<file path="src/rtl/icnbc_pkg.sv">
// icnbc_pkg: shared ICNBC constants, decoder state encoding and popcount helper
package icnbc_pkg;
  localparam int ICNBC_N      = 8;
  localparam int ICNBC_DEPTH  = 16;
  localparam int ICNBC_ADDR_W = $clog2(ICNBC_DEPTH);
  localparam int ICNBC_D_W    = $clog2(ICNBC_N + 1);
  typedef enum logic [1:0] {LOAD, READY, SCAN, OUT} state_t;
  // Counts set bits of a word of up to 32 bits; callers zero-extend narrower words.
  function automatic logic [5:0] popcount(input logic [31:0] v);
    popcount = '0;
    for (int i = 0; i < 32; i++) popcount = popcount + 6'(v[i]);
  endfunction
endpackage

</file>
<file path="src/rtl/icnbc_code_ram.sv">
// icnbc_code_ram: 1W/1R synchronous codebook RAM, DEPTH x N, contents not reset
module icnbc_code_ram #(
  parameter int N      = 8,
  parameter int DEPTH  = 16,
  parameter int ADDR_W = $clog2(DEPTH)
) (
  input  logic              clk,
  input  logic              i_we,
  input  logic [ADDR_W-1:0] i_waddr,
  input  logic [N-1:0]      i_wdata,
  input  logic [ADDR_W-1:0] i_raddr,
  output logic [N-1:0]      o_rdata
);
  logic [N-1:0] r_mem [DEPTH];
  // Write port and registered read port; same-address read/write ordering is don't-care.
  always_ff @(posedge clk) begin
    if (i_we) r_mem[i_waddr] <= i_wdata;
    o_rdata <= r_mem[i_raddr];
  end
endmodule

</file>
<file path="src/rtl/icnbc_nearest_decoder.sv">
// icnbc_nearest_decoder: loads a codebook then maps received words to the nearest codeword by Hamming distance
// Optional feature macro ICNBC_DEC_ERRFLAG_EN drives dec_uncorr from min_ld; otherwise dec_uncorr is 0.
module icnbc_nearest_decoder
  import icnbc_pkg::*;
#(
  parameter int N      = ICNBC_N,
  parameter int DEPTH  = ICNBC_DEPTH,
  parameter int ADDR_W = $clog2(DEPTH),
  parameter int D_W    = $clog2(N + 1)
) (
  input  logic              clk,
  input  logic              rst,
  input  logic              flush,
  input  logic              cw_valid,
  output logic              cw_ready,
  input  logic [N-1:0]      cw_data,
  input  logic              cw_last,
  output logic [ADDR_W:0]   book_size,
  input  logic              rx_valid,
  output logic              rx_ready,
  input  logic [N-1:0]      rx_word,
  input  logic [D_W-1:0]    min_ld,
  output logic              dec_valid,
  input  logic              dec_ready,
  output logic [ADDR_W-1:0] dec_index,
  output logic [D_W-1:0]    dec_dist,
  output logic              dec_uncorr
);
  state_t            r_state;
  logic [N-1:0]      r_rx;
  logic [ADDR_W:0]   r_addr;
  logic              r_cmp_v;
  logic [ADDR_W-1:0] r_cmp_idx;
  logic [D_W-1:0]    r_best_dist;
  logic [ADDR_W-1:0] r_best_idx;
  logic [N-1:0]      w_q;
  logic [D_W-1:0]    w_dist;
  logic              w_cw_acc;
  logic              w_rx_acc;
  logic              w_uncorr;

  assign cw_ready = r_state == LOAD && book_size < (ADDR_W+1)'(DEPTH);
  assign rx_ready = r_state == READY && book_size != '0;
  assign w_cw_acc = cw_valid && cw_ready;
  assign w_rx_acc = rx_valid && rx_ready;
  assign w_dist   = D_W'(popcount(32'(w_q ^ r_rx)));
`ifdef ICNBC_DEC_ERRFLAG_EN
  assign w_uncorr = {r_best_dist, 1'b0} >= {1'b0, min_ld};
`else
  logic w_unused_min_ld;
  assign w_unused_min_ld = ^min_ld;
  assign w_uncorr = 1'b0;
`endif

  icnbc_code_ram #(.N(N), .DEPTH(DEPTH), .ADDR_W(ADDR_W)) u_ram (
    .clk     (clk),
    .i_we    (w_cw_acc),
    .i_waddr (book_size[ADDR_W-1:0]),
    .i_wdata (cw_data),
    .i_raddr (r_addr[ADDR_W-1:0]),
    .o_rdata (w_q)
  );

  // Control FSM: load book, accept a word, scan one entry per clock with a one-cycle RAM lag, hold result.
  always_ff @(posedge clk) begin
    if (rst) begin
      r_state     <= LOAD;
      book_size   <= '0;
      dec_valid   <= 1'b0;
      dec_index   <= '0;
      dec_dist    <= '0;
      dec_uncorr  <= 1'b0;
      r_rx        <= '0;
      r_addr      <= '0;
      r_cmp_v     <= 1'b0;
      r_cmp_idx   <= '0;
      r_best_dist <= '0;
      r_best_idx  <= '0;
    end else if (flush) begin
      r_state   <= LOAD;
      book_size <= '0;
      dec_valid <= 1'b0;
    end else begin
      case (r_state)
        LOAD: if (w_cw_acc) begin
          book_size <= book_size + 1'b1;
          if (cw_last || book_size == (ADDR_W+1)'(DEPTH - 1)) r_state <= READY;
        end
        READY: if (w_rx_acc) begin
          r_rx        <= rx_word;
          r_addr      <= '0;
          r_cmp_v     <= 1'b0;
          r_best_dist <= D_W'(N);
          r_best_idx  <= '0;
          r_state     <= SCAN;
        end
        SCAN: begin
          r_cmp_v   <= r_addr < book_size;
          r_cmp_idx <= r_addr[ADDR_W-1:0];
          if (r_addr < book_size) r_addr <= r_addr + 1'b1;
          if (r_cmp_v && w_dist < r_best_dist) begin
            r_best_dist <= w_dist;
            r_best_idx  <= r_cmp_idx;
          end
          if (!r_cmp_v && r_addr == book_size) begin
            dec_valid  <= 1'b1;
            dec_index  <= r_best_idx;
            dec_dist   <= r_best_dist;
            dec_uncorr <= w_uncorr;
            r_state    <= OUT;
          end
        end
        OUT: if (dec_ready) begin
          dec_valid <= 1'b0;
          r_state   <= READY;
        end
        default: r_state <= LOAD;
      endcase
    end
  end
endmodule

</file>
<file path="config.mk">
export PLATFORM = asap7
export DESIGN_NAME = icnbc_nearest_decoder
export DESIGN_NICKNAME = d
export VERILOG_FILES = /design/src/rtl/icnbc_pkg.sv /design/src/rtl/icnbc_code_ram.sv /design/src/rtl/icnbc_nearest_decoder.sv
export SDC_FILE = /design/constraint.sdc
export NUM_CORES = 1
export LEC_CHECK = 0
export BUFFER_PORTS_ARGS = -buffer_cell BUFx2_ASAP7_75t_R
export CORE_UTILIZATION = 35
export CORNER = TC
export DETAILED_ROUTE_END_ITERATION = 16
export PLACE_DENSITY = 0.61
export SLEW_MARGIN = 20
export SYNTH_ARGS = -nofsm -noshare
export SYNTH_HDL_FRONTEND = slang
export SYNTH_HIERARCHICAL = 1
export SYNTH_MINIMUM_KEEP_SIZE = 0
export SYNTH_SLANG_ARGS = --single-unit
</file>
<file path="constraint.sdc">
# times in ps, capacitances in fF
create_clock -name clk -period 800 [get_ports clk]
set_input_delay 80 -clock clk [delete_from_list [all_inputs] [get_ports clk]]
set_output_delay 80 -clock clk [all_outputs]
set_load 3 [all_outputs]
</file>
<file path="asap7_excerpts/config.mk">
# Excerpt of asap7/config.mk
# A value set with ?= is a default, which the design's own settings replace.
export DONT_USE_CELLS          = *x1p*_ASAP7* *xp*_ASAP7*
export DONT_USE_CELLS          += SDF* ICG*
export PLACE_DENSITY ?= 0.60
export MIN_ROUTING_LAYER       ?= M2
export MIN_CLK_ROUTING_LAYER   ?= M4
export MAX_ROUTING_LAYER       ?= M7
</file>
<file path="asap7_excerpts/tech.lef">
# Excerpt of asap7/lef/asap7_tech_1x_201209.lef
LAYER M1
  TYPE ROUTING ;
  DIRECTION VERTICAL ;
  PITCH 0.036 ;
  WIDTH 0.018 ;
END M1
LAYER M2
  TYPE ROUTING ;
  DIRECTION HORIZONTAL ;
  WIDTH 0.018 ;
  PITCH 0.045 0.036 ;
END M2
LAYER M3
  TYPE ROUTING ;
  DIRECTION VERTICAL ;
  PITCH 0.036 ;
  WIDTH 0.018 ;
END M3
LAYER M4
  TYPE ROUTING ;
  DIRECTION HORIZONTAL ;
  PITCH 0.048 ;
  WIDTH 0.024 ;
END M4
LAYER M5
  TYPE ROUTING ;
  DIRECTION VERTICAL ;
  PITCH 0.048 ;
  WIDTH 0.024 ;
END M5
LAYER M6
  TYPE ROUTING ;
  DIRECTION HORIZONTAL ;
  PITCH 0.064 ;
  WIDTH 0.032 ;
END M6
LAYER M7
  TYPE ROUTING ;
  DIRECTION VERTICAL ;
  PITCH 0.064 ;
  WIDTH 0.032 ;
  TYPE ROUTING ;
  DIRECTION VERTICAL ;
END M7
# Excerpt of asap7/lef/asap7sc7p5t_28_R_1x_220121a.lef
SITE asap7sc7p5t
  CLASS CORE ;
  SIZE 0.054 BY 0.270 ;
END asap7sc7p5t
</file>
<file path="asap7_excerpts/setRC.tcl">
# Excerpt of asap7/setRC.tcl
# kohm/um and fF/um, for estimates until the routed wires are extracted.
set_layer_rc -layer M2 -resistance 4.62311E-02 -capacitance 1.84542E-01
set_layer_rc -layer M3 -resistance 3.63251E-02 -capacitance 1.53955E-01
set_layer_rc -layer M4 -resistance 2.03083E-02 -capacitance 1.89434E-01
set_layer_rc -layer M5 -resistance 1.93005E-02 -capacitance 1.71593E-01
set_layer_rc -layer M6 -resistance 1.18619E-02 -capacitance 1.76146E-01
set_layer_rc -layer M7 -resistance 1.25311E-02 -capacitance 1.47030E-01
set_wire_rc -signal -resistance 3.23151E-02 -capacitance 1.73323E-01
set_wire_rc -clock -resistance 5.13971E-02 -capacitance 1.44549E-01
</file>
<file path="asap7_excerpts/cells.lib">
/* Excerpt of the cell library that the flow read, with its values unchanged. Cells: for some kinds
   of gate, the type with the most instances after synthesis of run 1. Some cells of the worst setup
   path after synthesis of run 1 are included. Some of that path's arcs have their delay table, in
   full. Of an arc's conditions, only those that set its delay on the path are kept. All files have
   the units and conditions of the first. Everything else is left out. */
/* asap7/lib/NLDM/asap7sc7p5t_AO_RVT_TT_nldm_211120.lib.gz */
library (asap7sc7p5t_AO_RVT_TT_nldm_211120) {
  delay_model : table_lookup;
  capacitive_load_unit (1,ff);
  leakage_power_unit : "1pW";
  time_unit : "1ps";
  voltage_unit : "1V";
  nom_temperature : 25;
  nom_voltage : 0.7;
  operating_conditions (PVT_0P7V_25C) {
    process : 1;
    temperature : 25;
    voltage : 0.7;
  }
  lu_table_template (delay_template_7x7_x1) {
    variable_1 : input_net_transition;
    variable_2 : total_output_net_capacitance;
  }
  cell (AO221x1_ASAP7_75t_R) {
    area : 0.1458;
    pin (Y) {
      direction : output;
      function : "(A1 * A2) + (B1 * B2) + (C)";
      max_capacitance : 46.08;
      timing () {
        related_pin : "B1";
        timing_sense : positive_unate;
        timing_type : combinational;
        when : "(A1 * !A2 * B2 * !C)";
        cell_fall (delay_template_7x7_x1) {
          index_1 ("5, 10, 20, 40, 80, 160, 320");
          index_2 ("0.72, 1.44, 2.88, 5.76, 11.52, 23.04, 46.08");
          values ( \
            "26.8855, 30.4785, 36.3988, 46.6858, 65.8025, 103.277, 177.973", \
            "28.1389, 31.7204, 37.649, 47.9072, 67.0472, 104.522, 179.218", \
            "30.8034, 34.3809, 40.309, 50.6063, 69.7396, 107.217, 181.914", \
            "36.5942, 40.2273, 46.1038, 56.44, 75.547, 113.018, 187.709", \
            "44.5394, 48.2305, 54.4412, 64.9621, 84.3403, 121.848, 196.551", \
            "55.5984, 59.5933, 65.8996, 76.4503, 95.9521, 133.813, 208.627", \
            "70.2186, 74.693, 81.4212, 92.3524, 111.792, 149.34, 224.652" \
          );
        }
      }
    }
    pin (A1) {
      direction : input;
      capacitance : 0.47191;
    }
    pin (A2) {
      direction : input;
      capacitance : 0.437606;
    }
    pin (B1) {
      direction : input;
      capacitance : 0.517836;
    }
    pin (B2) {
      direction : input;
      capacitance : 0.484954;
    }
    pin (C) {
      direction : input;
      capacitance : 0.481658;
    }
  }
}
/* asap7/lib/NLDM/asap7sc7p5t_OA_RVT_TT_nldm_211120.lib.gz */
library (asap7sc7p5t_OA_RVT_TT_nldm_211120) {
  cell (OA21x2_ASAP7_75t_R) {
    area : 0.10206;
    leakage_power () {
      value : 177.822;
    }
    pin (Y) {
      direction : output;
      function : "(A1 * B) + (A2 * B)";
      max_capacitance : 92.16;
    }
    pin (A1) {
      direction : input;
      capacitance : 0.554684;
    }
    pin (A2) {
      direction : input;
      capacitance : 0.584891;
    }
    pin (B) {
      direction : input;
      capacitance : 0.572654;
    }
  }
}
/* asap7/lib/NLDM/asap7sc7p5t_SEQ_RVT_TT_nldm_220123.lib */
library (asap7sc7p5t_SEQ_RVT_TT_nldm_220123) {
  cell (DFFHQNx1_ASAP7_75t_R) {
    area : 0.2916;
    leakage_power () {
      value : 229.737;
    }
    pin (QN) {
      direction : output;
      function : "IQN";
      max_capacitance : 46.08;
    }
    pin (CLK) {
      direction : input;
      capacitance : 0.474736;
    }
    pin (D) {
      direction : input;
      capacitance : 0.558822;
    }
    ff (IQN,IQNN) {
      clocked_on : "CLK";
      next_state : "!D";
    }
  }
}
/* asap7/lib/NLDM/asap7sc7p5t_SIMPLE_RVT_TT_nldm_211120.lib.gz */
library (asap7sc7p5t_SIMPLE_RVT_TT_nldm_211120) {
  lu_table_template (delay_template_7x7_x1) {
    variable_1 : input_net_transition;
    variable_2 : total_output_net_capacitance;
  }
  cell (FAx1_ASAP7_75t_R) {
    area : 0.20412;
    pin (CON) {
      direction : output;
      function : "(!A * !B) + (!A * !CI) + (!B * !CI)";
      max_capacitance : 46.08;
    }
    pin (SN) {
      direction : output;
      function : "(A * B * !CI) + (A * !B * CI) + (!A * B * CI) + (!A * !B * !CI)";
      max_capacitance : 46.08;
      timing () {
        related_pin : "CON";
        timing_sense : negative_unate;
        timing_type : combinational_fall;
        when : "(A * B * !CI)";
        cell_fall (delay_template_7x7_x1) {
          index_1 ("5, 10, 20, 40, 80, 160, 320");
          index_2 ("0.72, 1.44, 2.88, 5.76, 11.52, 23.04, 46.08");
          values ( \
            "9.12427, 12.398, 18.7909, 31.5272, 56.9556, 107.771, 209.391", \
            "10.8285, 14.1095, 20.6066, 33.3658, 58.81, 109.612, 211.192", \
            "14.0135, 17.6039, 24.0146, 36.8151, 62.3052, 113.18, 214.715", \
            "18.2866, 23.1746, 31.0126, 44.0089, 69.345, 120.212, 221.661", \
            "23.8213, 30.5483, 41.0534, 57.5739, 83.5708, 133.98, 235.823", \
            "30.8099, 39.9598, 54.6252, 76.8691, 110.184, 161.981, 263.522", \
            "39.1439, 51.6344, 71.6335, 102.424, 148.252, 215.907, 320.89" \
          );
        }
      }
    }
    pin (A) {
      direction : input;
      capacitance : 1.82696;
    }
    pin (B) {
      direction : input;
      capacitance : 1.99671;
    }
    pin (CI) {
      direction : input;
      capacitance : 1.49446;
    }
  }
  cell (NAND2x1_ASAP7_75t_R) {
    area : 0.08748;
    leakage_power () {
      value : 91.2355;
    }
    pin (Y) {
      direction : output;
      function : "(!A) + (!B)";
      max_capacitance : 46.08;
    }
    pin (A) {
      direction : input;
      capacitance : 0.990183;
    }
    pin (B) {
      direction : input;
      capacitance : 0.990331;
    }
  }
}
</file>
* Word-level counts from Yosys, hierarchy flattened
Memories as Yosys holds them, arrays and structs flattened. A register that Yosys moved wholly into a read port is not among the register bits.
Cells that the tools add are included.
Widths: inputs -> output; s select.
** Cells by class
- Reduce and logical (&&, ||, !) cells :: 22
- Equal/unequal tests :: 12
- Mux-type cells :: 22
- Bitwise operators :: 2
- Add/subtract/negate cells :: 33
- $lt $le $gt $ge :: 3
** Operators with widths (count)
- $add 4x1->4 const B :: 24
- $add 4x1->4 :: 4
- $mux 4 :: 4
- $pmux 4 s2 :: 2
- $reduce_and 3->1 :: 4
- $add 5x1->5 const B :: 2
- $mux 2 :: 5
- $mux 5 :: 2
- $ne 2x2->1 const B :: 5
- $pmux 5 s2 :: 1
- $pmux 2 s4 :: 1
- $reduce_and 4->1 :: 2
- $xor 8x8->8 :: 1
- $logic_and 1x1->1 :: 6
- $eq 5x4->1 const B :: 1
- $eq 5x5->1 :: 1
- $lt 5x5->1 :: 1
- $lt 5x5->1 const B :: 1
- $mux 1 :: 5
- $reduce_and 5->1 :: 1
- $reduce_bool 5->1 :: 1
- $add 3x1->4 :: 1
- $eq 2x2->1 const B :: 2
- $lt 4x4->1 :: 1
- 12 further kinds :: 16
** Storage, ports and cells
- RAM bits :: 128
- Logic and storage cells :: 106
- Bits of input ports :: 27
- Register bits :: 42
- Memories kept :: 1
- Output and inout bits :: 17
** Memory list
- u_ram.r_mem :: depth 16, width 8, read ports 1, clocked after Yosys merged registers in 1, wr ports 1, RTL line icnbc_code_ram.sv:14 : logic [N-1:0] r_mem [DEPTH];

* Longest topological paths before layout
Gate-level depths: netlist of run 1.
- Depth after elaboration :: 36
- Mapped depth :: 16
- Depth with buffers taken out :: 16

* Cells and area by module
The synthesis of run 1 kept the hierarchy.
** Modules (own cells, without submodules)
- icnbc_code_ram :: sequential area each 39.658 um^2, cells an instance 708, area an instance 95.280 um^2, instances 1
- icnbc_nearest_decoder :: sequential area each 12.247 um^2, cells an instance 272, area an instance 34.817 um^2, instances 1

* Worst setup path after synthesis of run 1
OpenSTA, ideal clock, no wires.
- Kind :: register to register
- Start :: reg r_rx[1]
- End :: reg r_best_idx[0]
- Arrival :: 540.7 ps
- Library setup time :: 21.5 ps
- Setup slack :: 237.8 ps
- Buffers on the path :: 1
- Required time :: 778.5 ps
- Stages on the path, launching flop included :: 16
- Period minus slack after synthesis :: 562.2 ps
- Cell sequence :: DFFHQNx1 XNOR2x2 FAx1 INVx1 FAx1 INVx1 FAx1 INVx1 FAx1 OR2x2 OA33x2 AO31x2 AO221x1 BUFx3 OR5x1 OAI21x1
** Between the ends
- Word-level cells in the longest chain between the ends :: 36
** Ends and longest elaborated chain
- start, declared :: RTL line icnbc_nearest_decoder.sv:30 : logic [N-1:0] r_rx;
- start signal, assigned :: RTL line icnbc_nearest_decoder.sv:90 : r_rx <= rx_word;
- $xor 8x8->8 :: RTL line icnbc_nearest_decoder.sv:46 : assign w_dist = D_W'(popcount(32'(w_q ^ r_rx)));
- $add 1x1->2 :: RTL line icnbc_pkg.sv:11 : for (int i = 0; i < 32; i++) popcount = popcount + 6'(v[i]);
- $add 2x1->3 :: RTL line icnbc_pkg.sv:11
- $add 3x1->4 :: RTL line icnbc_pkg.sv:11
- $add 4x1->4 (28 in series) :: RTL line icnbc_pkg.sv:11
- $lt 4x4->1 :: RTL line icnbc_nearest_decoder.sv:101 : if (r_cmp_v && w_dist < r_best_dist) begin
- $logic_and 1x1->1 :: RTL line icnbc_nearest_decoder.sv:101
- $ne 2x2->1 (no line)
- $reduce_and 4->1 (no line)
- end signal, assigned :: RTL line icnbc_nearest_decoder.sv:103 : r_best_idx <= r_cmp_idx;
- end, declared :: RTL line icnbc_nearest_decoder.sv:35 : logic [ADDR_W-1:0] r_best_idx;
Every way passes these cells.
A chain may end at the register's enable or synchronous reset.

* Worst setup path after layout of run 1
- Start :: reg r_rx[1]
- End :: reg r_best_idx[3]
The elaborated chain is that of the path after synthesis.

* Use of the excerpt's cells after synthesis of run 1
** Cells by type
- NAND2x1 :: count 203, area 17.758 um^2
- DFFHQNx1 :: count 178, area 51.905 um^2
- OA21x2 :: count 124, area 12.655 um^2
- FAx1 :: count 4, area 0.816 um^2
- AO221x1 :: count 1, area 0.146 um^2
- types not in the excerpt (38) :: count 470, area 46.816 um^2
- all cells :: count 980, area 130.097 um^2

* Worst setup path after synthesis of run 1, arc by arc
OpenSTA, ideal clock, no wires.
** Start of the path
- Kind :: register to register
- Launch clock arrival :: 0.0 ps
** Arc by arc
- DFFHQNx1 :: timing arc CLK->QN, edges rise->rise, input slew 0.0 ps, fanout 2, output load 1.96 fF, arc delay 52.9 ps, output arrival 52.9 ps
- XNOR2x2 :: timing arc A->Y, edges rise->fall, input slew 29.3 ps, fanout 1, output load 2.00 fF, arc delay 42.1 ps, output arrival 95.0 ps
- FAx1 :: timing arc B->CON, edges fall->rise, input slew 14.0 ps, fanout 2, output load 1.22 fF, arc delay 27.3 ps, output arrival 122.3 ps
- FAx1 :: timing arc CON->SN, edges rise->fall, input slew 42.0 ps, fanout 1, output load 0.62 fF, arc delay 17.9 ps, output arrival 140.2 ps
- INVx1 :: timing arc A->Y, edges fall->rise, input slew 24.2 ps, fanout 1, output load 1.82 fF, arc delay 18.1 ps, output arrival 158.2 ps
- FAx1 :: timing arc A->CON, edges rise->fall, input slew 21.9 ps, fanout 2, output load 1.17 fF, arc delay 21.8 ps, output arrival 180.0 ps
- FAx1 :: timing arc CON->SN, edges fall->rise, input slew 29.2 ps, fanout 1, output load 0.62 fF, arc delay 18.2 ps, output arrival 198.2 ps
- INVx1 :: timing arc A->Y, edges rise->fall, input slew 34.2 ps, fanout 1, output load 1.83 fF, arc delay 18.2 ps, output arrival 216.4 ps
- FAx1 :: timing arc A->CON, edges fall->rise, input slew 20.2 ps, fanout 1, output load 0.62 fF, arc delay 23.2 ps, output arrival 239.6 ps
- INVx1 :: timing arc A->Y, edges rise->fall, input slew 33.5 ps, fanout 1, output load 1.83 fF, arc delay 18.0 ps, output arrival 257.7 ps
- FAx1 :: timing arc A->SN, edges fall->fall, input slew 20.1 ps, fanout 4, output load 2.18 fF, arc delay 69.8 ps, output arrival 327.5 ps
- OR2x2 :: timing arc B->Y, edges fall->fall, input slew 51.4 ps, fanout 4, output load 3.00 fF, arc delay 39.4 ps, output arrival 366.9 ps
- OA33x2 :: timing arc B2->Y, edges fall->fall, input slew 17.5 ps, fanout 2, output load 1.56 fF, arc delay 40.0 ps, output arrival 406.9 ps
- AO31x2 :: timing arc A3->Y, edges fall->fall, input slew 17.4 ps, fanout 1, output load 0.52 fF, arc delay 21.7 ps, output arrival 428.5 ps
- AO221x1 :: timing arc B1->Y, edges fall->fall, input slew 7.1 ps, fanout 1, output load 0.63 fF, arc delay 26.9 ps, output arrival 455.5 ps
- BUFx3 :: timing arc A->Y, edges fall->fall, input slew 11.6 ps, fanout 9, output load 5.78 fF, arc delay 24.9 ps, output arrival 480.4 ps
- OR5x1 :: timing arc D->Y, edges fall->fall, input slew 17.5 ps, fanout 1, output load 1.25 fF, arc delay 50.7 ps, output arrival 531.1 ps
- OAI21x1 :: timing arc B->Y, edges fall->rise, input slew 20.2 ps, fanout 1, output load 0.56 fF, arc delay 9.6 ps, output arrival 540.7 ps
** At the end point
- Arrival :: 540.7 ps
- Required time :: 778.5 ps
- Setup slack :: 237.8 ps

==> run summary, run 1 <==
Routed wl M4 = 148 µm
XOR/XNOR Fraction of Synth Area = 1.48%
CP max-delay cell = FAx1
Adder-Cell Fraction of Synth Area = 0.628%
Setup Buffers After CTS = 0
PwrDens = 4500 nW/µm²
Drt pass-1 iters = 4
Hold Crit Class = in2reg
Syn nets = 1011
Cells after Synth = 980
Status = finished clean
Drt wl/cell = 2.12 µm
Filler cells = 1722
Fin. Hold Viols = 0
Top Family by Delay on Critical Path = adder cells
Worst skew pair latency = 89 ps
Pre-CTS WS = 204 ps
CTS Sinks = 178
Arrival @ worst endpoint = 666 ps
H-tree Lvls = 4
CP max stage delay = 77 ps
Async set-reset flop share out of synthesis = 0%
Cell Chain, Critical Path = XNOR2x2 > FAx1 > INVx1 > FAx1 > INVx1 > FAx1 > INVx1 > FAx1 > OR2x2 > OA33x2 > AO31x2 > AO221x1 > OR5x1 > OAI21x1
Ant diodes = 0
Die area = 453 µm²
Bufs and invs on worst path = 3
Site Rows = 71
Clock skew = 6.88 ps
Post-route setup slack = 204 ps
Largest net degree at the start of global routing = 69
CP required = 870 ps
M2 Routed Length = 1130 µm
Max rail drop VDD = 1.59 mV
Share of layout cells above drive strength 1 = 37.6%
Finish-stage setup viols = 0
# IOs = 44
WL M3 = 1050 µm
Most frequent CP cell = FAx1
GRT Util Overall = 6.48%
Global-route wire length before repair = 3730 µm
Syn Area/Cell = 0.133 µm²
Min cycle time layout = 596 ps
Nets = 996
Max-Cap Viols = 0
Area grow syn2layout = 2.72%
Clock root cell = BUFx4
RSZ-0062 raised after global routing = no
Area leader, netlist = DFFHQNx1
Post-Syn Area = 130 µm²
Startpoint Class = flip-flop
Placed wire-length estimate = 1540 µm
#FFs+latches synth = 178
Kind of critical path = reg2reg
Setup TNS = 0 ps
Final WL = 2370 µm
TritonCTS clock tree = done
Post_cts resized = 0
Worst setup EP type = flip-flop
Share of the synthesized area in the top cell type = 39.9%
Die Y = 21.3 µm
Post-layout util = 36.3%
Top_reg_cell synth = DFFHQNx1
Seq/Total Area, Yosys = 39.9%
Clk buf depth = 2
Post-DR vias/cell = 7.12
CTS Buf Count = 17
Final Cycle Share = 74.5%
Least-Margin Pin Slew = 220 ps
Rel. slew slack = 31.4%
Synth warn = 33
GRT overflow = 0
Largest family of logic cells by synthesized area = compound AO/OA/AOI/OAI gates
Compound-cell area share of the yosys netlist = 23.9%
# port buffers = 38
Die W = 21.3 µm
Via count = 7978
Vias in the first global route = 7119
Worst-path clk slew = 17 ps
Max FO, Critical Path = 9
Hold buffers post-CTS = 0
Initial Util = 35.3%
Max Slew Vio Count = 0
Antenna viol nets, final = 0
Synth unique cells = 43
Initial DRC count = 227
Largest cells by area after synthesis = DFFHQNx1 40%, NAND2x1 14%, OA21x2 9.7%
Simple-Gate Fraction of Synth Area = 22.4%
Highest Clock Rate = 1.68 GHz
Drt drc = 0
Placer Congestion = 0.528
Leak = 131 nW
Core ar. = 369 µm²
## synth_stat cells, types with 6 or more instances
| cell | n |
|---|---|
| BUFx12f | 14 |
| OA33x2 | 17 |
| OR5x1 | 13 |
| OR3x1 | 10 |
| BUFx2 | 26 |
| OAI21x1 | 12 |
| DFFHQNx1 | 178 |
| INVx1 | 111 |
| BUFx3 | 15 |
| BUFx6f | 17 |
| INVx2 | 6 |
| AND2x4 | 8 |
| AND3x1 | 9 |
| AOI21x1 | 6 |
| OA211x2 | 88 |
| AND2x2 | 12 |
| NOR2x1 | 20 |
| OR4x1 | 11 |
| OR2x2 | 12 |
| OA21x2 | 124 |
| AO21x1 | 24 |
| NAND2x1 | 203 |
| XNOR2x2 | 10 |
## layout make-up
cell class	instances	area (µm²)	share of cell area (%)
clock buffer	25	5.03	3.76
clock inverter	7	0.875	0.655
inverter	118	5.32	3.98
multi-input combinational	607	63.0	47.2
sequential	178	51.9	38.8
tap	142	4.14	3.10
tie	1	0.0437	0.0327
timing repair buffer	42	3.30	2.47
## placed cells by master (no fill, tap or decap), types with 3 or more instances in the layout
master,Yosys,final
NAND2x1,203,203
DFFHQNx1,178,178
OA21x2,124,124
INVx1,111,110
OA211x2,88,88
BUFx2,26,40
AO21x1,24,24
NOR2x1,20,20
BUFx10,0,18
OA33x2,17,17
OR5x1,13,13
AND2x2,12,12
OR2x2,12,12
OAI21x1,12,12
OR4x1,11,11
XNOR2x2,10,10
OR3x1,10,10
AND3x1,9,9
AND2x4,8,8
INVx2,6,6
AOI21x1,6,6
INVx3,0,4
FAx1,4,4
NAND2x2,3,3
BUFx6f,17,3
## stage by stage
stage	hold slack [ps]	instances	power [W]	instance area [µm²]
2_1_floorplan	63.6	980	0.000366	130
3_3_place_gp	65.4	1086	0.000373	127
3_5_place_dp	65.2	1088	0.000374	128
4_1_cts	18.0	1120	0.000606	134
5_1_grt	16.2	1120	0.000617	134
6_report	22.5	1120	0.000602	134
## kinds of logic (layout without fill, tap and decap cells)
group | count (synthesis) | count (layout)
simple gates | 310 | 310
buf+inv | 194 | 192
xor+xnor | 12 | 12
fa+ha+maj | 4 | 4
other cells | 1 | 1
compound gates | 281 | 281
flops | 178 | 178
## metal layers
| layer | part of all wire (%) | track usage (%) |
|---|---|---|
| M7 | 0 | 0 |
| M6 | 0 | 0 |
| M5 | 1.8 | 1.59 |
| M4 | 6.2 | 1.84 |
| M3 | 44 | 11.7 |
| M2 | 48 | 16.6 |
## power by group
group          switching, W  internal (W)  leakage (nW)
combinational     0.0000383     0.0000387          84.4
sequential       0.00000719      0.000280          38.5
clock              0.000103      0.000134          8.29
## path summary, 6_finish.rpt
kind / startpoint / endpoint / slack [ps] / depth (start not counted)
worst max-delay path: r_rx[1] / r_best_idx[3] / 204 / 14
worst min-delay path: rx_valid / r_state[1] / 22 / 3
worst max register to register: r_rx[1] / r_best_idx[3] / 204 / 14
worst min register to register: u_ram/r_mem[4][1] / u_ram/r_mem[4][1] / 65 / 2
## state kept, by name (all words and copies together) (netlist names)
register,flops
book_size,5
dec_dist,4
dec_index,4
dec_valid,1
r_addr,5
r_best_dist,4
r_best_idx,4
r_cmp_idx,4
r_cmp_v,1
r_rx,8
r_state,2
u_ram/o_rdata,8
u_ram/r_mem,128
## tightest hold or removal path: stages
cell     delay [ps]
BUFx2            17
NAND2x1          15
AOI21x1          11
(Power assumes the default switching activity.)
==> run 2, diff against run 1 <==
clock period = 588 ps   (was 800 ps; I/O delays follow)
==> run 2 against run 1 <==
  * Sequential power is 36% higher
  * Global-route usage is 0.062 points higher
  * Worst hold slack lost 17 ps
  * Die area is the same
  * Register-to-register slack worse by 170 ps
  * Largest power group is now clock
  * Cell count up 0.89%
  * Non-clock buffer count up 10
  * Flip-flop and latch count stayed put
  * Power up 49%
  * Critical path type unchanged
  * Fmax up 6.9%
  * Sequential share of layout area decreased by 0.63 points
  * Largest cell class unchanged
==> run summary, run 2 (same netlist as run 1, synthesis figures left out) <==
RSZ-0062 raised after global routing = no (unchanged)
Max FO, Critical Path = 9 (unchanged)
Hold Crit Depth = 2 (was 3)
Leak = 134 nW (was 131 nW)
Antenna viol nets, final = 0 (unchanged)
CP max-delay cell = DFFHQNx1 (was FAx1)
Rel. slew slack = 36.0% (was 31.4%)
H-tree Lvls = 4 (unchanged)
Max Slew Vio Count = 0 (unchanged)
Max-Cap Viols = 0 (unchanged)
Drt wl/cell = 2.13 µm (was 2.12 µm)
Highest Clock Rate = 1.79 GHz (was 1.68 GHz)
Setup TNS = 0 ps (unchanged)
Final Cycle Share = 94.8% (was 74.5%)
Startpoint Class = flip-flop (unchanged)
Share of layout cells above drive strength 1 = 38.4% (was 37.6%)
Ant diodes = 0 (unchanged)
Die area = 453 µm² (unchanged)
Placed instance area = 128 µm² (about the same)
Max reg flops = 128 (unchanged)
FF-to-FF setup slack = 31 ps (was 204 ps)
Max rail drop VDD = 2.34 mV (was 1.59 mV)
Placer Congestion = 0.526 (was 0.528)
GRT overflow = 0 (unchanged)
Cell Chain, Critical Path = XNOR2x2 > FAx1 > INVx1 > FAx1 > INVx1 > FAx1 > INVx1 > FAx1 > OR2x2 > OA33x2 > AO31x2 > AO221x2 > OR5x1 > OAI21x1 (was XNOR2x2 > FAx1 > INVx1 > FAx1 > INVx1 > FAx1 > INVx1 > FAx1 > OR2x2 > OA33x2 > AO31x2 > AO221x1 > OR5x1 > OAI21x1)
Largest net degree at the start of global routing = 57 (was 69)
TritonCTS clock tree = done (unchanged)
Final cell count without fillers = 1130 (was 1120)
Die W = 21.3 µm (unchanged)
Filler cells = 1697 (was 1722)
CTS Sinks = 178 (unchanged)
Nets = 1006 (was 996)
Drt drc = 0 (unchanged)
Drt pass-1 iters = 4 (unchanged)
FF-to-FF End = r_best_idx[0] (was r_best_idx[3])
Worst setup EP type = flip-flop (unchanged)
Critical R2R Launch = r_rx[1] (unchanged)
Biggest regs = u_ram/r_mem: 128 flops, r_rx: 8 flops, u_ram/o_rdata: 8 flops (unchanged)
Min cycle time layout = 557 ps (was 596 ps)
Area grow syn2layout = 4.40% (was 2.72%)
Vias in the first global route = 6940 (was 7119)
Hold_sp = rst (was rx_valid)
Via count = 8099 (was 7978)
Most frequent CP cell = FAx1 (unchanged)
Final WL = 2410 µm (was 2370 µm)
CP required = 659 ps (was 870 ps)
Clock root cell = BUFx4 (unchanged)
Initial DRC count = 207 (was 227)
Initial Util = 35.3% (unchanged)
R2R depth = 14 (unchanged)
GRT Util Overall = 6.54% (was 6.48%)
Die Y = 21.3 µm (unchanged)
Kind of critical path = reg2reg (unchanged)
Clk buf depth = 2 (unchanged)
CTS Buf Count = 17 (unchanged)
Finish-stage setup viols = 0 (unchanged)
Worst-path clk slew = 18 ps (was 17 ps)
Most frequent cells in the layout = 203 x NAND2x1, 178 x DFFHQNx1, 124 x OA21x2 (unchanged)
# port buffers = 38 (unchanged)
PwrDens = 6610 nW/µm² (was 4500 nW/µm²)
CP max stage delay = 59 ps (was 77 ps)
Arrival @ worst endpoint = 628 ps (was 666 ps)
# placed instances = 1088 (unchanged)
Global-route wire length before repair = 3770 µm (was 3730 µm)
Placed wire-length estimate = 1540 µm (about the same)
Hold endpoint = r_best_dist[3] (was r_state[1])
# IOs = 44 (unchanged)
Site Rows = 71 (unchanged)
Hold Crit Class = in2reg (unchanged)
Design Area, Final = 136 µm² (was 134 µm²)
Least-Margin Pin Slew = 205 ps (was 220 ps)
Fin. Hold Viols = 0 (unchanged)
Core ar. = 369 µm² (unchanged)
Worst skew pair latency = 88 ps (was 89 ps)
Largest Register = u_ram/r_mem (unchanged)
Clock skew = 6.85 ps (was 6.88 ps)
Post-DR vias/cell = 7.17 (was 7.12)
Status = finished clean (unchanged)
Most common cell after layout, fill and taps aside = NAND2x1 (unchanged)
## run 2: cell types whose count changed in the layout (fill, tap and decap cells not counted), sizes merged
cell	delta
BUF	+12
INV	-2
## run 2: layout make-up
type	count	area (µm²)	share of cell area [%]
clock buffers	27	6.72	4.95
repair buffers	52	3.91	2.88
flip-flops and latches	178	51.9	38.2
multi-input cells	607	63.0	46.4
tie cells	1	0.0437	0.0322
clock inverters	5	0.744	0.547
well taps	142	4.14	3.05
inverters	118	5.32	3.92
## run 2: what timing repair did
action / 4_1_cts / 5_1_grt
hold buffers: 4 / 6
gates resized for setup: 0 / 1
setup buffers: 0 / 0
hold endpoints to repair: 4 / 6
setup endpoints to repair: 0 / 8
## run 2: per-stage QoR
stage	hold WS (ps)	util [%]	setup WS (ps)	total power, W
CTS	1.01	36.7	19.1	0.000902
floorplan	63.6	-	25.8	0.000498
global placement	65.1	34.6	28.0	0.000511
global route	2.98	36.9	1.96	0.000919
detailed placement	65.3	34.6	19.1	0.000512
finish	5.46	36.9	30.6	0.000898
## run 2: metal layers
layer	vias up	wire [µm]	global-route usage (%)
M7	-	0	0
M6	0	0	0
M5	0	40	1.55
M4	35	150	1.79
M3	342	1070	11.7
M2	4459	1140	17.1
M1	3263	-	-
## run 2: where the power goes
group | switching [W] | internal, W
combinational | 0.0000534 | 0.0000562
sequential | 0.00000984 | 0.000380
clock | 0.000147 | 0.000250
## run 2: worst max path at each step
stage / from / end / slack (ps) / cells past startpoint
detailed placement: r_rx[1] / r_best_idx[1] / 19 / 14
CTS: r_rx[1] / r_best_idx[0] / 19 / 14
finish: r_rx[1] / r_best_idx[0] / 31 / 14
global route: r_rx[1] / r_best_idx[1] / 2 / 14
floorplan: r_rx[1] / r_best_idx[0] / 26 / 15
global placement: r_rx[1] / r_best_idx[2] / 28 / 14
## run 2: worst max-delay path: cells and delay by family (launching register included)
kind            cells  cell delay, ps
flops               1              59
fa+ha+maj           4             169
xor+xnor            1              43
buf+inv             3              54
simple gates        2              95
compound gates      4             120
==> run 3, diff against run 2 <==
clock period = 640 ps   (was 588 ps; I/O delays follow)
==> run 3 against run 2 <==
  * Die area did not move
  * Largest power group is now sequential cells
  * Cell count fell by 0.35%
  * Global-route usage barely moved
  * Combinational power fell by 9%
  * Count of clock-buffer cells in the layout fell by 3
  * Clock power fell by 29%
  * Final area fell by 1.7%
==> run summary, run 3 (same netlist as run 1, synthesis figures left out) <==
Status = finished clean (unchanged)
# placed instances = 1088 (unchanged)
FF-to-FF End = r_best_idx[2] (was r_best_idx[0])
Most frequent cells in the layout = 203 x NAND2x1, 178 x DFFHQNx1, 124 x OA21x2 (unchanged)
Arrival @ worst endpoint = 637 ps (was 628 ps)
Max rail drop VDD = 1.66 mV (was 2.34 mV)
Fin. Hold Viols = 0 (unchanged)
Reg power frac = 48.4% (was 43.5%)
Max reg flops = 128 (unchanged)
R2R depth = 15 (was 14)
Ant diodes = 0 (unchanged)
Post-DR vias/cell = 7.14 (was 7.17)
Worst setup EP type = flip-flop (unchanged)
Clock skew = 11.0 ps (was 6.85 ps)
Hold endpoint = r_rx[3] (was r_best_dist[3])
Clk buf depth = 2 (unchanged)
Largest Register = u_ram/r_mem (unchanged)
RSZ-0062 raised after global routing = no (unchanged)
Highest Clock Rate = 1.77 GHz (was 1.79 GHz)
Startpoint Class = flip-flop (unchanged)
Final WL = 2410 µm (about the same)
Sw Share = 25.1% (was 23.4%)
Die W = 21.3 µm (unchanged)
NetSw = 0.000186 W (was 0.000210 W)
Area grow syn2layout = 2.58% (was 4.40%)
Via count = 8044 (was 8099)
Die Y = 21.3 µm (unchanged)
Biggest regs = u_ram/r_mem: 128 flops, r_rx: 8 flops, u_ram/o_rdata: 8 flops (unchanged)
Hold buffers post-CTS = 0 (was 4)
Drt pass-1 iters = 6 (was 4)
Post_cts resized = 0 (unchanged)
Share of layout cells above drive strength 1 = 38.0% (was 38.4%)
Site Rows = 71 (unchanged)
Max Slew Vio Count = 0 (unchanged)
Clock power share = 38.1% (was 44.3%)
Placed wire-length estimate = 1550 µm (was 1540 µm)
CTS Sinks = 178 (unchanged)
Hold Crit Class = in2reg (unchanged)
Drt wl/cell = 2.14 µm (was 2.13 µm)
Min cycle time layout = 565 ps (was 557 ps)
Finish-stage setup viols = 0 (unchanged)
Core ar. = 369 µm² (unchanged)
FF-to-FF setup slack = 75 ps (was 31 ps)
Cell Chain, Critical Path = INVx1 > XNOR2x2 > FAx1 > INVx1 > FAx1 > INVx1 > FAx1 > INVx1 > FAx1 > OR2x2 > OA33x2 > AO31x2 > AO221x1 > OR5x1 > OAI21x1 (was XNOR2x2 > FAx1 > INVx1 > FAx1 > INVx1 > FAx1 > INVx1 > FAx1 > OR2x2 > OA33x2 > AO31x2 > AO221x2 > OR5x1 > OAI21x1)
Final Cycle Share = 88.3% (was 94.8%)
# IOs = 44 (unchanged)
Least-Margin Pin Slew = 245 ps (was 205 ps)
Hold_sp = rx_word[3] (was rst)
Worst-path clk slew = 19 ps (was 18 ps)
GRT Util Overall = 6.50% (was 6.54%)
Global-route wire length before repair = 3740 µm (was 3770 µm)
Most common cell after layout, fill and taps aside = NAND2x1 (unchanged)
Antenna viol nets, final = 0 (unchanged)
Nets = 1002 (was 1006)
Worst skew pair latency = 91 ps (was 88 ps)
Final cell count without fillers = 1126 (was 1130)
Kind of critical path = reg2reg (unchanged)
Rel. slew slack = 23.4% (was 36.0%)
GRT overflow = 0 (unchanged)
Comb power frac = 13.5% (was 12.2%)
Initial Util = 35.3% (unchanged)
Largest net degree at the start of global routing = 76 (was 57)
TritonCTS clock tree = done (unchanged)
Total Power = 0.000742 W (was 0.000898 W)
Drt drc = 0 (unchanged)
Clock root cell = BUFx4 (unchanged)
Max-Cap Viols = 0 (unchanged)
Setup Buffers After CTS = 0 (unchanged)
Max FO, Critical Path = 9 (unchanged)
CP required = 712 ps (was 659 ps)
Placer Congestion = 0.524 (was 0.526)
H-tree Lvls = 4 (unchanged)
CTS Buf Count = 17 (unchanged)
Pint = 0.000556 W (was 0.000687 W)
Post-layout util = 36.2% (was 36.9%)
Hold_ws = 4.92 ps (was 5.46 ps)
CP max stage delay = 58 ps (was 59 ps)
Hold Crit Depth = 2 (unchanged)
CP max-delay cell = OR5x1 (was DFFHQNx1)
Vias in the first global route = 6914 (was 6940)
# port buffers = 38 (unchanged)
Leak = 131 nW (was 134 nW)
Initial DRC count = 223 (was 207)
PwrDens = 5560 nW/µm² (was 6610 nW/µm²)
Setup TNS = 0 ps (unchanged)
Critical R2R Launch = u_ram/o_rdata[1] (was r_rx[1])
Die area = 453 µm² (unchanged)
==> run 3: cell types whose count changed in the layout (fill, tap and decap cells not counted), moves of 2 or more <==
cell / delta
INVx6: +2
BUFx4f: +2
BUFx2: -3
INVx3: +2
BUFx24: -5
==> run 3: worst max-delay path: cells and delay by family (launching register included) <==
kind                     cells  cell delay (ps)
AO/OA/AOI/OAI                4              124
AND/OR/NAND/NOR              2               97
flip-flops                   1               50
adder cells (fa/ha/maj)      4              167
buffers and inverters        4               68
XOR/XNOR                     1               38
==> run 3: power by group through the flow <==
stage	clock [W]	sequential (W)	combinational [W]
after floorplan	0	0.000370	0.0000880
after global placement	0	0.000370	0.0000985
after detailed placement	0	0.000370	0.0000993
after CTS	0.000288	0.000359	0.000100
after global routing	0.000297	0.000359	0.000105
final	0.000283	0.000359	0.000100
==> run 3: how the worst max path moves through the flow <==
stage | startpoint | to | slack (ps) | depth (start not counted)
3_3_place_gp | r_rx[1] | r_best_idx[2] | 77 | 14
2_1_floorplan | r_rx[1] | r_best_idx[0] | 78 | 15
5_1_grt | u_ram/o_rdata[1] | r_best_idx[2] | 46 | 15
6_report | u_ram/o_rdata[1] | r_best_idx[2] | 75 | 15
3_5_place_dp | r_rx[1] | r_best_idx[2] | 75 | 14
4_1_cts | r_rx[1] | r_best_idx[2] | 75 | 14
==> run 3: layer usage <==
layer | wire, µm | part of all wire [%] | global-route usage, % | vias to the layer above
M7 | 0 | 0 | 0 | -
M6 | 0 | 0 | 0 | 0
M5 | 40 | 1.7 | 1.50 | 0
M4 | 157 | 6.5 | 1.79 | 37
M3 | 1080 | 45 | 11.6 | 317
M2 | 1140 | 47 | 17.0 | 4435
M1 | - | - | - | 3255
==> run 3: through the flow <==
stage          setup slack, ps  cell area, µm²
3_5_place_dp              75.0             128
6_report                  75.1             133
3_3_place_gp              77.3             128
4_1_cts                   75.3             133
2_1_floorplan             77.8             130
5_1_grt                   45.9             133
==> run 3: cell type report <==
class                   instances  area (µm²)
fillers                      1726         235
inverters                     118        5.32
tie cells                       1      0.0437
clock buffers                  24        4.64
repair buffers                 48        3.62
clock inverters                 8       0.758
flip-flops and latches        178        51.9
well taps                     142        4.14
multi-input cells             607        63.0
